### src/rtl/hier_node_pkg.sv
// Shared types and helpers for the hierarchical dispatch node.
//   leaf_state_e : per-leaf worker state (IDLE, BUSY, DONE)
//   rr_pick_t    : round-robin arbitration result (found flag + winner index)
//   rr_pick()    : first set bit of done_vec at or after ptr, wrapping at num_child
package hier_node_pkg;

   typedef enum logic [1:0] {IDLE, BUSY, DONE} leaf_state_e;

   // Widest fan-out a node may be built with; the arbiter works on vectors of this size.
   localparam int unsigned MaxChild = 16;

   typedef struct packed {
      logic       found;
      logic [3:0] idx;
   } rr_pick_t;

   // ptr must be below num_child, so a single subtraction wraps the search index.
   function automatic rr_pick_t rr_pick(input logic [MaxChild-1:0] done_vec,
                                        input logic [3:0]          ptr,
                                        input int unsigned         num_child);
      rr_pick_t    res;
      int unsigned j;
      res = '0;
      for (int unsigned k = 0; k < MaxChild; k++) begin
         j = {28'd0, ptr} + k;
         if (j >= num_child) j = j - num_child;
         if (k < num_child && !res.found && done_vec[j[3:0]]) begin
            res.found = 1'b1;
            res.idx   = j[3:0];
         end
      end
      return res;
   endfunction

endpackage

### src/rtl/hier_leaf.sv
// Single leaf worker: accepts one operand, stays BUSY for LEAF_LAT cycles, then holds
// data + seq in DONE until the parent grants it. seq counts completed operations.
//   clk, rst   : clock, synchronous active-high reset
//   start      : accept start_data (honoured only in IDLE)
//   start_data : command operand
//   grant      : parent has taken the result (honoured only in DONE)
//   state      : current FSM state
//   result     : registered result, valid in DONE
module hier_leaf
   import hier_node_pkg::*;
#(
   parameter int unsigned DATA_W   = 16,
   parameter int unsigned LEAF_LAT = 4
) (
   input  logic              clk,
   input  logic              rst,
   input  logic              start,
   input  logic [DATA_W-1:0] start_data,
   input  logic              grant,
   output leaf_state_e       state,
   output logic [DATA_W-1:0] result
);

   localparam int unsigned     CNT_W    = (LEAF_LAT > 1) ? $clog2(LEAF_LAT) : 1;
   localparam logic [CNT_W-1:0] CNT_LOAD = CNT_W'(LEAF_LAT - 1);

   leaf_state_e       state_q;
   logic [CNT_W-1:0]  cnt_q;
   logic [DATA_W-1:0] data_q;
   logic [DATA_W-1:0] seq_q;
   logic [DATA_W-1:0] result_q;

   always_ff @(posedge clk) begin
      if (rst) begin
         state_q  <= IDLE;
         cnt_q    <= '0;
         data_q   <= '0;
         seq_q    <= '0;
         result_q <= '0;
      end else begin
         unique case (state_q)
            IDLE: begin
               if (start) begin
                  data_q  <= start_data;
                  cnt_q   <= CNT_LOAD;
                  state_q <= BUSY;
               end
            end
            BUSY: begin
               if (cnt_q == '0) begin
                  result_q <= data_q + seq_q;
                  state_q  <= DONE;
               end else begin
                  cnt_q <= cnt_q - 1'b1;
               end
            end
            DONE: begin
               if (grant) begin
                  seq_q   <= seq_q + 1'b1;
                  state_q <= IDLE;
               end
            end
            default: state_q <= IDLE;
         endcase
      end
   end

   assign state  = state_q;
   assign result = result_q;

endmodule

### src/rtl/hier_dispatch_node.sv
// Interior hierarchy node: routes each command to one of NUM_CHILD leaf workers and merges
// finished leaf results into a single registered response stream (round-robin).
//   clk, rst          : clock, synchronous active-high reset
//   cmd_valid/ready   : command handshake; ready depends combinationally on cmd_dest
//   cmd_dest/cmd_data : target leaf and operand
//   rsp_valid/ready   : response handshake
//   rsp_src/rsp_data  : producing leaf and its result
//   busy_mask         : bit i set while leaf i is not IDLE
//   err_dest          : one-cycle pulse after an out-of-range command is accepted
module hier_dispatch_node
   import hier_node_pkg::*;
#(
   parameter  int unsigned NUM_CHILD = 5,
   parameter  int unsigned DATA_W    = 16,
   parameter  int unsigned LEAF_LAT  = 4,
   localparam int unsigned IDX_W     = $clog2(NUM_CHILD)
) (
   input  logic                 clk,
   input  logic                 rst,
   input  logic                 cmd_valid,
   output logic                 cmd_ready,
   input  logic [IDX_W-1:0]     cmd_dest,
   input  logic [DATA_W-1:0]    cmd_data,
   output logic                 rsp_valid,
   input  logic                 rsp_ready,
   output logic [IDX_W-1:0]     rsp_src,
   output logic [DATA_W-1:0]    rsp_data,
   output logic [NUM_CHILD-1:0] busy_mask,
   output logic                 err_dest
);

   leaf_state_e          leaf_state  [NUM_CHILD];
   logic [DATA_W-1:0]    leaf_result [NUM_CHILD];
   logic [NUM_CHILD-1:0] leaf_idle;
   logic [NUM_CHILD-1:0] leaf_start;
   logic [NUM_CHILD-1:0] leaf_grant;
   logic [MaxChild-1:0]  done_vec;
   logic                 dest_ok;
   logic                 slot_free;
   rr_pick_t             pick;
   logic [DATA_W-1:0]    win_data;

   logic [3:0]           rr_ptr_q;
   logic                 rsp_valid_q;
   logic [IDX_W-1:0]     rsp_src_q;
   logic [DATA_W-1:0]    rsp_data_q;
   logic                 err_q;

   assign dest_ok = 32'(cmd_dest) < NUM_CHILD;
   // Out-of-range commands are always taken so they can be dropped and flagged.
   assign cmd_ready = dest_ok ? leaf_idle[cmd_dest] : 1'b1;

   for (genvar g = 0; g < NUM_CHILD; g++) begin : g_leaf
      assign leaf_idle[g]  = (leaf_state[g] == IDLE);
      assign busy_mask[g]  = ~leaf_idle[g];
      // The leaf itself ignores start outside IDLE, matching cmd_ready.
      assign leaf_start[g] = cmd_valid & dest_ok & (32'(cmd_dest) == g);

      hier_leaf #(
         .DATA_W   (DATA_W),
         .LEAF_LAT (LEAF_LAT)
      ) u_leaf (
         .clk        (clk),
         .rst        (rst),
         .start      (leaf_start[g]),
         .start_data (cmd_data),
         .grant      (leaf_grant[g]),
         .state      (leaf_state[g]),
         .result     (leaf_result[g])
      );
   end

   always_comb begin
      done_vec = '0;
      for (int i = 0; i < NUM_CHILD; i++) begin
         done_vec[i] = (leaf_state[i] == DONE);
      end
   end

   // Slot can take a new result when empty or being drained this cycle.
   assign slot_free = ~rsp_valid_q | rsp_ready;
   assign pick      = rr_pick(done_vec, rr_ptr_q, NUM_CHILD);

   always_comb begin
      leaf_grant = '0;
      win_data   = '0;
      for (int i = 0; i < NUM_CHILD; i++) begin
         if (slot_free && pick.found && (pick.idx == 4'(i))) begin
            leaf_grant[i] = 1'b1;
            win_data      = leaf_result[i];
         end
      end
   end

   always_ff @(posedge clk) begin
      if (rst) begin
         rr_ptr_q    <= '0;
         rsp_valid_q <= 1'b0;
         rsp_src_q   <= '0;
         rsp_data_q  <= '0;
         err_q       <= 1'b0;
      end else begin
         err_q <= cmd_valid & ~dest_ok;
         if (slot_free) begin
            if (pick.found) begin
               rsp_valid_q <= 1'b1;
               rsp_src_q   <= pick.idx[IDX_W-1:0];
               rsp_data_q  <= win_data;
               rr_ptr_q    <= (32'(pick.idx) + 32'd1 >= NUM_CHILD) ? 4'd0 : pick.idx + 4'd1;
            end else begin
               rsp_valid_q <= 1'b0;
            end
         end
      end
   end

   assign rsp_valid = rsp_valid_q;
   assign rsp_src   = rsp_src_q;
   assign rsp_data  = rsp_data_q;
   assign err_dest  = err_q;

endmodule

### config.mk
export PLATFORM = asap7
export DESIGN_NAME = hier_dispatch_node
export DESIGN_NICKNAME = d
export VERILOG_FILES = /design/src/rtl/hier_node_pkg.sv /design/src/rtl/hier_leaf.sv /design/src/rtl/hier_dispatch_node.sv
export SDC_FILE = /design/constraint.sdc
export NUM_CORES = 1
export LEC_CHECK = 0
export ABC_AREA = 0
export BUFFER_PORTS_ARGS = -buffer_cell BUFx2_ASAP7_75t_R
export CAP_MARGIN = 20
export CORE_MARGIN = 0.75
export CORE_UTILIZATION = 45
export CORNER = WC
export DETAILED_ROUTE_END_ITERATION = 8
export PLACE_DENSITY_LB_ADDON = 0.12
export SLEW_MARGIN = 20
export SYNTH_ARGS = -nofsm -noshare
export SYNTH_HDL_FRONTEND = slang
export SYNTH_HIERARCHICAL = 1
export SYNTH_MINIMUM_KEEP_SIZE = 0
export SYNTH_SLANG_ARGS = --single-unit
### constraint.sdc
# times in ps, capacitances in fF
create_clock -name clk -period 1190 [get_ports clk]
set_input_delay 59.5 -clock clk [delete_from_list [all_inputs] [get_ports clk]]
set_output_delay 59.5 -clock clk [all_outputs]
set_load 1 [all_outputs]
==> out/results.ini, run 1 <==
[run_status]
status=completed

[timing]
hold_ws_ps=6.32
finalCritPeriodShare_pct=92.6
layout_setup_ws_ps=87.8
tightestPinTransition_ps=237
timing.final.hold_violations=0
setup_tns_ps=0
skew_ps=13.7
rsz0062_at_grt=no
clock.fmax_ghz=0.907
final_max_slew_viol_count=0
final-setup-viol-count=0
layout_min_cycle_time_ps=1102
max-slew-margin-rel_pct=25.9

[cts]
clk_latency_ps=129
root_buffer=BUFx8
cts.path.max_buffers=3
postCtsSetupRepairBufs=0
cts_tree=built
clkSlewWorstSetupHoldPaths_ps=22
clkSinkCount=284
cts_max_level=1
numCtsBuffers=19

[critical_path]
worstSetupPathType=reg -> reg
cp-startpoint=rr_ptr_q[0]$_SDFFE_PP0P_
rr_startpoint=rr_ptr_q[0]$_SDFFE_PP0P_
crit_arrival_ps=1206
path_max_fanout=18
worst_setup_path_end_kind=flop
worstPathRequired_ps=1294
start_kind=flop

[synth]
ys_seq_area_share_pct=31.1
syn_avg_cell_area_sq_um=0.128
synth_area_sq_um=267
synth_top_area_cell=DFFHQNx1
ys_types=48
synthArstFlopShare_pct=0
synth_nets=2111
netlist.area_leader.share_pct=31.1
synthCells=2083
ys.flop_type=DFFHQNx1
ys_ff_latch=284
synth_area_leaders=DFFHQNx1, NAND2x1, OA211x2
yosys_warnings=37

[detailed_routing]
first_pass_iters=5
drc_errors=0
routed_wl_mm=5.49
vias=17000
viasPerCell=8.12
drt_iter0_markers=373
antenna_left=0
wl_per_cell_microns=2.62

[global_route]
grt_pass1_wl_mm=8.21
gr-usage-all-layers_pct=9.61
grt_pass1_vias=14600
overflow=0
grt_max_degree=48

[floorplan]
die_y_microns=25.8
io_pins=50
placeableCoreArea_sq_um=584
start_util_pct=45.6
rows=89
die_w_microns=25.8
dieArea_sq_um=668

[power]
clockPowerShare_pct=29.1
pwr-share-comb_pct=28.8
max-vdd-ir-drop_mv=1.13
seq_power_share_pct=42.1
total_power_mw=0.614
power_density_nw_per_um2=2330
swShare_pct=31.1
power_switching_mw=0.191
p_leak_nw=3550
p_int_mw=0.420

[layout]
num_antenna_cells=0
syn_to_final_growth_pct=-1.07
design_area_sq_um=264
drive_gt1_share_pct=42.4
utilization_pct=45.2
fin_nets=1934
final_cells=2096

[job]
drv_cap=0

[placed_design]
placed_cell_area_sq_um=256
gp_congestion=0.584
dp_cells=2059
dp_slack_ps=101
io_buffers=49
dp_hpwl_mm=3.97

[hold_path]
min_from=rst
hold_class=in -> reg

-- sequential cells by signal (all words and copies together), names as in the netlist --
register,count
rsp_data,16
g_leaf.u_leaf/state,10
rsp_valid,1
rsp_src,3
g_leaf.u_leaf/cnt_q,10
g_leaf.u_leaf/seq_q,80
g_leaf.u_leaf/result,80
err_dest,1
rr_ptr_q,3
g_leaf.u_leaf/data_q,80
-- power groups by stage --
stage               logic, mW  registers (mW)  clock network, mW
floorplan               0.182           0.260                  0
global placement        0.175           0.266                  0
detailed placement      0.177           0.266                  0
CTS                     0.177           0.258              0.181
global route            0.185           0.259              0.188
finish                  0.177           0.258              0.179
-- worst max-delay path, stage by stage, from the launching register on --
cell and delay, ps:
DFFHQNx1 152, INVx2 70, OA211x2 78, AO32x1 54
OR2x2 47, AND3x4 50, AO32x2 99, AOI21x1 42
AND2x4 56, NAND2x1 31, OR5x1 110, OR4x1 88
OR3x1 62, OR2x2 48, XOR2x2 51, AND2x2 28
-- layout make-up --
cell class                 count  area (sq um)
clock inverter                 6         0.437
inverter                     165          7.32
tap                          178          5.19
multi-input combinational   1359           155
timing repair buffer          77          5.82
clock buffer                  27          7.04
fill                        2895           320
sequential                   284          82.8
-- layer usage --
layer / wire, microns / track usage (%)
M7: 0 / 0
M6: 0 / 0
M3: 2490 / 18.0
M2: 2450 / 25.3
M5: 62 / 1.08
M4: 487 / 2.47
-- cells in the final DEF, fill, tap and decap left out, drive strengths merged, types with 4 or more instances in the layout --
cell	count
OAI22	11
OAI21	34
NAND2	247
AO211	6
OR5	14
OR2	76
INV	171
OA221	5
NOR3	5
AO222	15
BUF	104
AND3	69
OA31	12
MAJ	50
OA22	9
OR4	26
AND4	22
AND2	78
AOI211	16
DFFHQN	284
XOR2	76
NOR2	32
AOI21	37
AO221	18
OA222	5
NAND3	4
OR3	67
XNOR2	111
OA21	64
OA211	180
AO21	54
FA	5
-- Yosys cell counts, types with 3 or more instances --
library cell	n
AND4x1	22
OAI22x1	11
NAND3x1	4
OA211x2	180
NOR3x1	3
NAND2x1	245
AO21x1	54
OA21x2	64
BUFx6f	14
DFFHQNx1	284
AND2x2	76
NOR2x1	32
OAI21x1	34
OR2x2	76
AO22x1	3
OR4x1	26
AND3x2	5
BUFx3	6
OA221x2	5
AO211x2	6
MAJx2	50
AND3x1	63
XNOR2x2	110
OR5x1	14
XOR2x2	76
OA222x2	5
FAx1	5
INVx1	163
OA31x2	12
AO32x1	3
AO221x1	18
OR3x1	67
AOI211x1	16
OA22x2	9
BUFx2	252
AO222x2	15
AOI21x1	37
-- cells by family (layout without fill, tap and decap cells) --
logic type	Yosys count	after routing	synth area share [%]
AOI/OAI and AO/OA	475	475	22.1
xor gates and xnor gates	187	187	11.3
adders and majority gates	55	55	2.84
buffers and inverters	440	275	10.8
DFF	284	284	31.1
and+or+nand+nor	642	642	22.0
-- what timing repair did --
item / CTS / global route
endpoints found under the hold margin: 1 / 0
gates resized for setup: 0 / 0
hold buffers: 4 / 0
-- worst paths after layout --
| kind | end | slack, ps | cells after the start |
|---|---|---|---|
| max | g_leaf[2].u_leaf/seq_q[14]$_SDFFE_PP0P_ | 88 | 15 |
| min | g_leaf[3].u_leaf/cnt_q[0]$_SDFFE_PP0P_ | 6 | 2 |
| max reg2reg | g_leaf[2].u_leaf/seq_q[14]$_SDFFE_PP0P_ | 88 | 15 |
| min reg2reg | g_leaf[0].u_leaf/result[14]$_SDFFE_PP0P_ | 98 | 2 |
(Power assumes the default switching activity.)
==> run 2, diff against run 1 <==
--- a/config.mk
+++ b/config.mk
@@ -9,7 +9,7 @@
 export BUFFER_PORTS_ARGS = -buffer_cell BUFx2_ASAP7_75t_R
 export CAP_MARGIN = 20
 export CORE_MARGIN = 0.75
-export CORE_UTILIZATION = 45
+export CORE_UTILIZATION = 35
 export CORNER = WC
 export DETAILED_ROUTE_END_ITERATION = 8
 export PLACE_DENSITY_LB_ADDON = 0.12
==> out/results.ini, run 2 (synthesis gave the netlist of run 1 again) <==
[run_status]
status=completed

[power]
swShare_pct=31.0
max-vdd-ir-drop_mv=1.39
clockPowerShare_pct=31.4
p_int_mw=0.438
power_switching_mw=0.198
p_leak_nw=3580
pwr-share-comb_pct=28.3
power_density_nw_per_um2=2390
seq_power_share_pct=40.4

[timing]
skew_ps=13.1
finalCritPeriodShare_pct=92.1
layout_setup_ws_ps=94.6
setup_tns_ps=0
rsz0062_at_grt=no
layout_min_cycle_time_ps=1095
timing.final.hold_violations=0
final_max_slew_viol_count=0
final-setup-viol-count=0
tightestPinTransition_ps=233
max-slew-margin-rel_pct=27.2
clock.fmax_ghz=0.913

[detailed_routing]
drc_errors=0
vias=17300
drt_iter0_markers=365
routed_wl_mm=6.01
antenna_left=0
wl_per_cell_microns=2.76
viasPerCell=7.96
first_pass_iters=4

[critical_path]
start_kind=flop
worstSetupPathType=reg -> reg
crit_arrival_ps=1197
worst_setup_path_end_kind=flop
worstPathRequired_ps=1292
path_max_fanout=18

[layout]
syn_to_final_growth_pct=0.404
fin_nets=1939
layout_commonest_cell=DFFHQNx1
num_antenna_cells=0
nFillCells=3466
final_cell_mix=DFFHQNx1, NAND2x1, OA211x2, INVx1, XNOR2x2
drive_gt1_share_pct=42.6

[cts]
cts.path.max_buffers=3
root_buffer=BUFx8
clkSlewWorstSetupHoldPaths_ps=23
cts_tree=built
clk_latency_ps=130
cts_max_level=1
numCtsBuffers=20
post_cts_resize_count=0
cts_hold_buf=4
clkSinkCount=284
postCtsSetupRepairBufs=0

[global_route]
grt_use_m3_pct=15.9
grt_max_degree=48
grt.busiest_layer=M2
grt_pass1_wl_mm=8.83
gr-usage-all-layers_pct=8.25
use_m4_pct=1.48
overflow=0
m2_usage_pct=21.7
grt_pass1_vias=14900

[floorplan]
io_pins=50
die_y_microns=29.1
placeableCoreArea_sq_um=751
rows=101
start_util_pct=35.5
dieArea_sq_um=847
die_w_microns=29.1

[job]
drv_cap=0

[placed_design]
dp_slack_ps=106
dp_hpwl_mm=4.32
gp_congestion=0.593
io_buffers=49

[hold_path]
hold_class=in -> reg

[run 2: cell types whose count changed in the layout (fill, tap and decap cells not counted), sizes merged]
cell	change
BUF	+8
CKINVDC	+1
INV	-3
[run 2: area by class of cell]
cell class	count	area, sq um	area share, %
repair buffers	81	6.20	2.32
flip-flops and latches	284	82.8	30.9
clock buffers	31	8.22	3.07
well taps	253	7.38	2.76
inverters	165	7.32	2.73
multi-input cells	1359	155	57.9
clock inverters	4	0.627	0.234
[run 2: per-layer routing]
layer	share of wire (%)	up-vias	wire (microns)
M7	0	-	0
M6	0	0	0
M5	1.3	0	76
M4	6.5	79	389
M3	46	674	2780
M2	46	9937	2770
M1	-	6629	-
[run 2: power groups by stage]
stage	Clock, mW	Combinational [mW]	Sequential (mW)
floorplan	0	0.182	0.260
global placement	0	0.180	0.266
detailed placement	0	0.180	0.266
CTS	0.205	0.181	0.258
global route	0.211	0.191	0.259
finish	0.201	0.181	0.258
[run 2: worst paths after layout]
path | from | to | slack, ps | depth (start not counted)
worst max-delay path | rr_ptr_q[0]$_SDFFE_PP0P_ | g_leaf[1].u_leaf/seq_q[14]$_SDFFE_PP0P_ | 95 | 15
worst min-delay path | cmd_data[11] | g_leaf[4].u_leaf/data_q[11]$_SDFFE_PP0P_ | 10 | 2
worst max register to register | rr_ptr_q[0]$_SDFFE_PP0P_ | g_leaf[1].u_leaf/seq_q[14]$_SDFFE_PP0P_ | 95 | 15
worst min register to register | g_leaf[1].u_leaf/result[9]$_SDFFE_PP0P_ | g_leaf[1].u_leaf/result[9]$_SDFFE_PP0P_ | 99 | 2
[run 2: stage by stage]
step / hold WS (ps) / utilization [%] / cells / power [mW] / cell area [sq um]
6_report: 10.4 / 35.6 / 2177 / 0.640 / 268
5_1_grt: 3.20 / 35.6 / 2177 / 0.661 / 268
4_1_cts: 0.199 / 35.6 / 2173 / 0.644 / 267
3_5_place_dp: 97.6 / 34.3 / 2134 / 0.446 / 258
3_3_place_gp: 96.6 / 34.3 / 2134 / 0.446 / 258
2_1_floorplan: 52.5 / - / 2083 / 0.442 / 267
[run 2: worst max-delay path: stages, from the launching register on]
cell and delay [ps]:
DFFHQNx1 132, BUFx2 75, OA21x2 53, OR4x1 71
AOI211x1 65, OA211x2 57, AOI211x1 17, OA211x2 94
NOR3x2 66, NAND2x1 42, OR5x1 114, OR4x1 86
OR3x1 61, OR2x2 47, XOR2x2 51, AND2x2 28
==> run 3, diff against run 2 <==
--- a/config.mk
+++ b/config.mk
@@ -12,7 +12,7 @@
 export CORE_UTILIZATION = 35
 export CORNER = WC
 export DETAILED_ROUTE_END_ITERATION = 8
-export PLACE_DENSITY_LB_ADDON = 0.12
+export PLACE_DENSITY = 0.53
 export SLEW_MARGIN = 20
 export SYNTH_ARGS = -nofsm -noshare
 export SYNTH_HDL_FRONTEND = slang
==> out/results.ini, run 3 (synthesis gave the netlist of run 1 again) <==
[cts]
cts_max_level=1
clkSinkCount=284
clk_latency_ps=126
post_cts_resize_count=0
clkSlewWorstSetupHoldPaths_ps=23
postCtsSetupRepairBufs=0
root_buffer=BUFx8
cts.path.max_buffers=3
cts_tree=built
numCtsBuffers=19

[critical_path]
worstPathRequired_ps=1289
path_max_fanout=18
worstSetupPathType=reg -> reg
start_kind=flop
worst_setup_path_end_kind=flop
crit_arrival_ps=1208
r2r_slack_ps=81

[power]
seq_power_share_pct=42.5
swShare_pct=31.4
total_power_mw=0.608
power_density_nw_per_um2=2290
pwr-share-comb_pct=29.1
power_switching_mw=0.191
p_leak_nw=3550
p_int_mw=0.413
max-vdd-ir-drop_mv=1.60
clockPowerShare_pct=28.4

[detailed_routing]
wl_per_cell_microns=2.60
vias=17300
routed_wl_mm=5.64
first_pass_iters=4
viasPerCell=7.98
m3_length_mm=2.69
drt_iter0_markers=479
antenna_left=0
dr_wl_m4_microns=366
drc_errors=0
wl_m2_mm=2.47

[timing]
finalCritPeriodShare_pct=93.2
timing.final.hold_violations=0
final_max_slew_viol_count=0
hold_ws_ps=10.0
layout_min_cycle_time_ps=1109
final-setup-viol-count=0
layout_setup_ws_ps=81.1
tightestPinTransition_ps=241
max-slew-margin-rel_pct=24.7
setup_tns_ps=0
skew_ps=12.7
clock.fmax_ghz=0.902
rsz0062_at_grt=no

[floorplan]
dieArea_sq_um=847
io_pins=50
rows=101
die_w_microns=29.1
start_util_pct=35.5
die_y_microns=29.1
placeableCoreArea_sq_um=751

[layout]
design_area_sq_um=266
num_antenna_cells=0
regArea_sq_um=82.8
fin_nets=1938
syn_to_final_growth_pct=-0.241
layout_commonest_cell=DFFHQNx1
utilization_pct=35.4
multi_input_area_sq_um=155
drive_gt1_share_pct=42.4
final_cell_mix=DFFHQNx1, NAND2x1, OA211x2, INVx1, XNOR2x2
nFillCells=3496
final_cells=2170

[placed_design]
placed_cell_area_sq_um=259
dp_slack_ps=92.1
dp_cells=2138
gp_congestion=0.604
io_buffers=49
dp_hpwl_mm=4.08

[global_route]
grt_pass1_vias=15200
grt_pass1_wl_mm=8.51
overflow=0
grt_max_degree=48
gr-usage-all-layers_pct=7.79

[hold_path]
hold_class=in -> reg

[job]
drv_cap=0

[run_status]
status=completed

[run 3: path summary, 6_finish.rpt]
check,start,end,cells after the start
setup / recovery,rr_ptr_q[2]$_SDFFE_PP0P_,g_leaf[1].u_leaf/seq_q[14]$_SDFFE_PP0P_,15
hold / removal,cmd_data[1],g_leaf[3].u_leaf/data_q[1]$_SDFFE_PP0P_,2
setup reg to reg,rr_ptr_q[2]$_SDFFE_PP0P_,g_leaf[1].u_leaf/seq_q[14]$_SDFFE_PP0P_,15
hold reg to reg,rsp_src[2]$_SDFFE_PP0P_,rsp_src[2]$_SDFFE_PP0P_,1
[run 3: cell type report]
cell class              count  area share, %
multi-input cells        1359           58.3
flip-flops and latches    284           31.1
clock buffers              23           2.42
repair buffers             81           2.36
well taps                 253           2.77
inverters                 165           2.75
clock inverters             5          0.230
[run 3: routing by layer]
metal | GRT usage, % | part of all wire, % | up-vias
M7 | 0 | 0 | -
M5 | 1.09 | 1.9 | 0
M2 | 19.9 | 44 | 9886
M4 | 1.31 | 6.5 | 69
M1 | - | - | 6622
M6 | 0 | 0 | 0
M3 | 15.5 | 48 | 738
[run 3: power by group through the flow]
stage	logic (mW)	registers, mW	clock network, mW
floorplan	0.182	0.260	0
global placement	0.175	0.265	0
detailed placement	0.176	0.265	0
CTS	0.177	0.258	0.175
global route	0.186	0.259	0.182
finish	0.177	0.258	0.172
[run 3: what timing repair did]
action	4_1_cts	5_1_grt
hold buffers	4	0
setup endpoints to repair	0	0
hold endpoints to repair	1	0
[run 3: critical path: stages (launching register included)]
cell,delay [ps]
DFFHQNx1,143
INVx2,68
OA21x2,65
OR4x1,71
AOI211x1,64
OA211x2,58
AOI211x1,15
OA211x2,93
NOR3x2,66
NAND2x1,41
OR5x1,111
OR4x1,89
OR3x1,63
OR2x2,48
XOR2x2,51
AND2x2,28
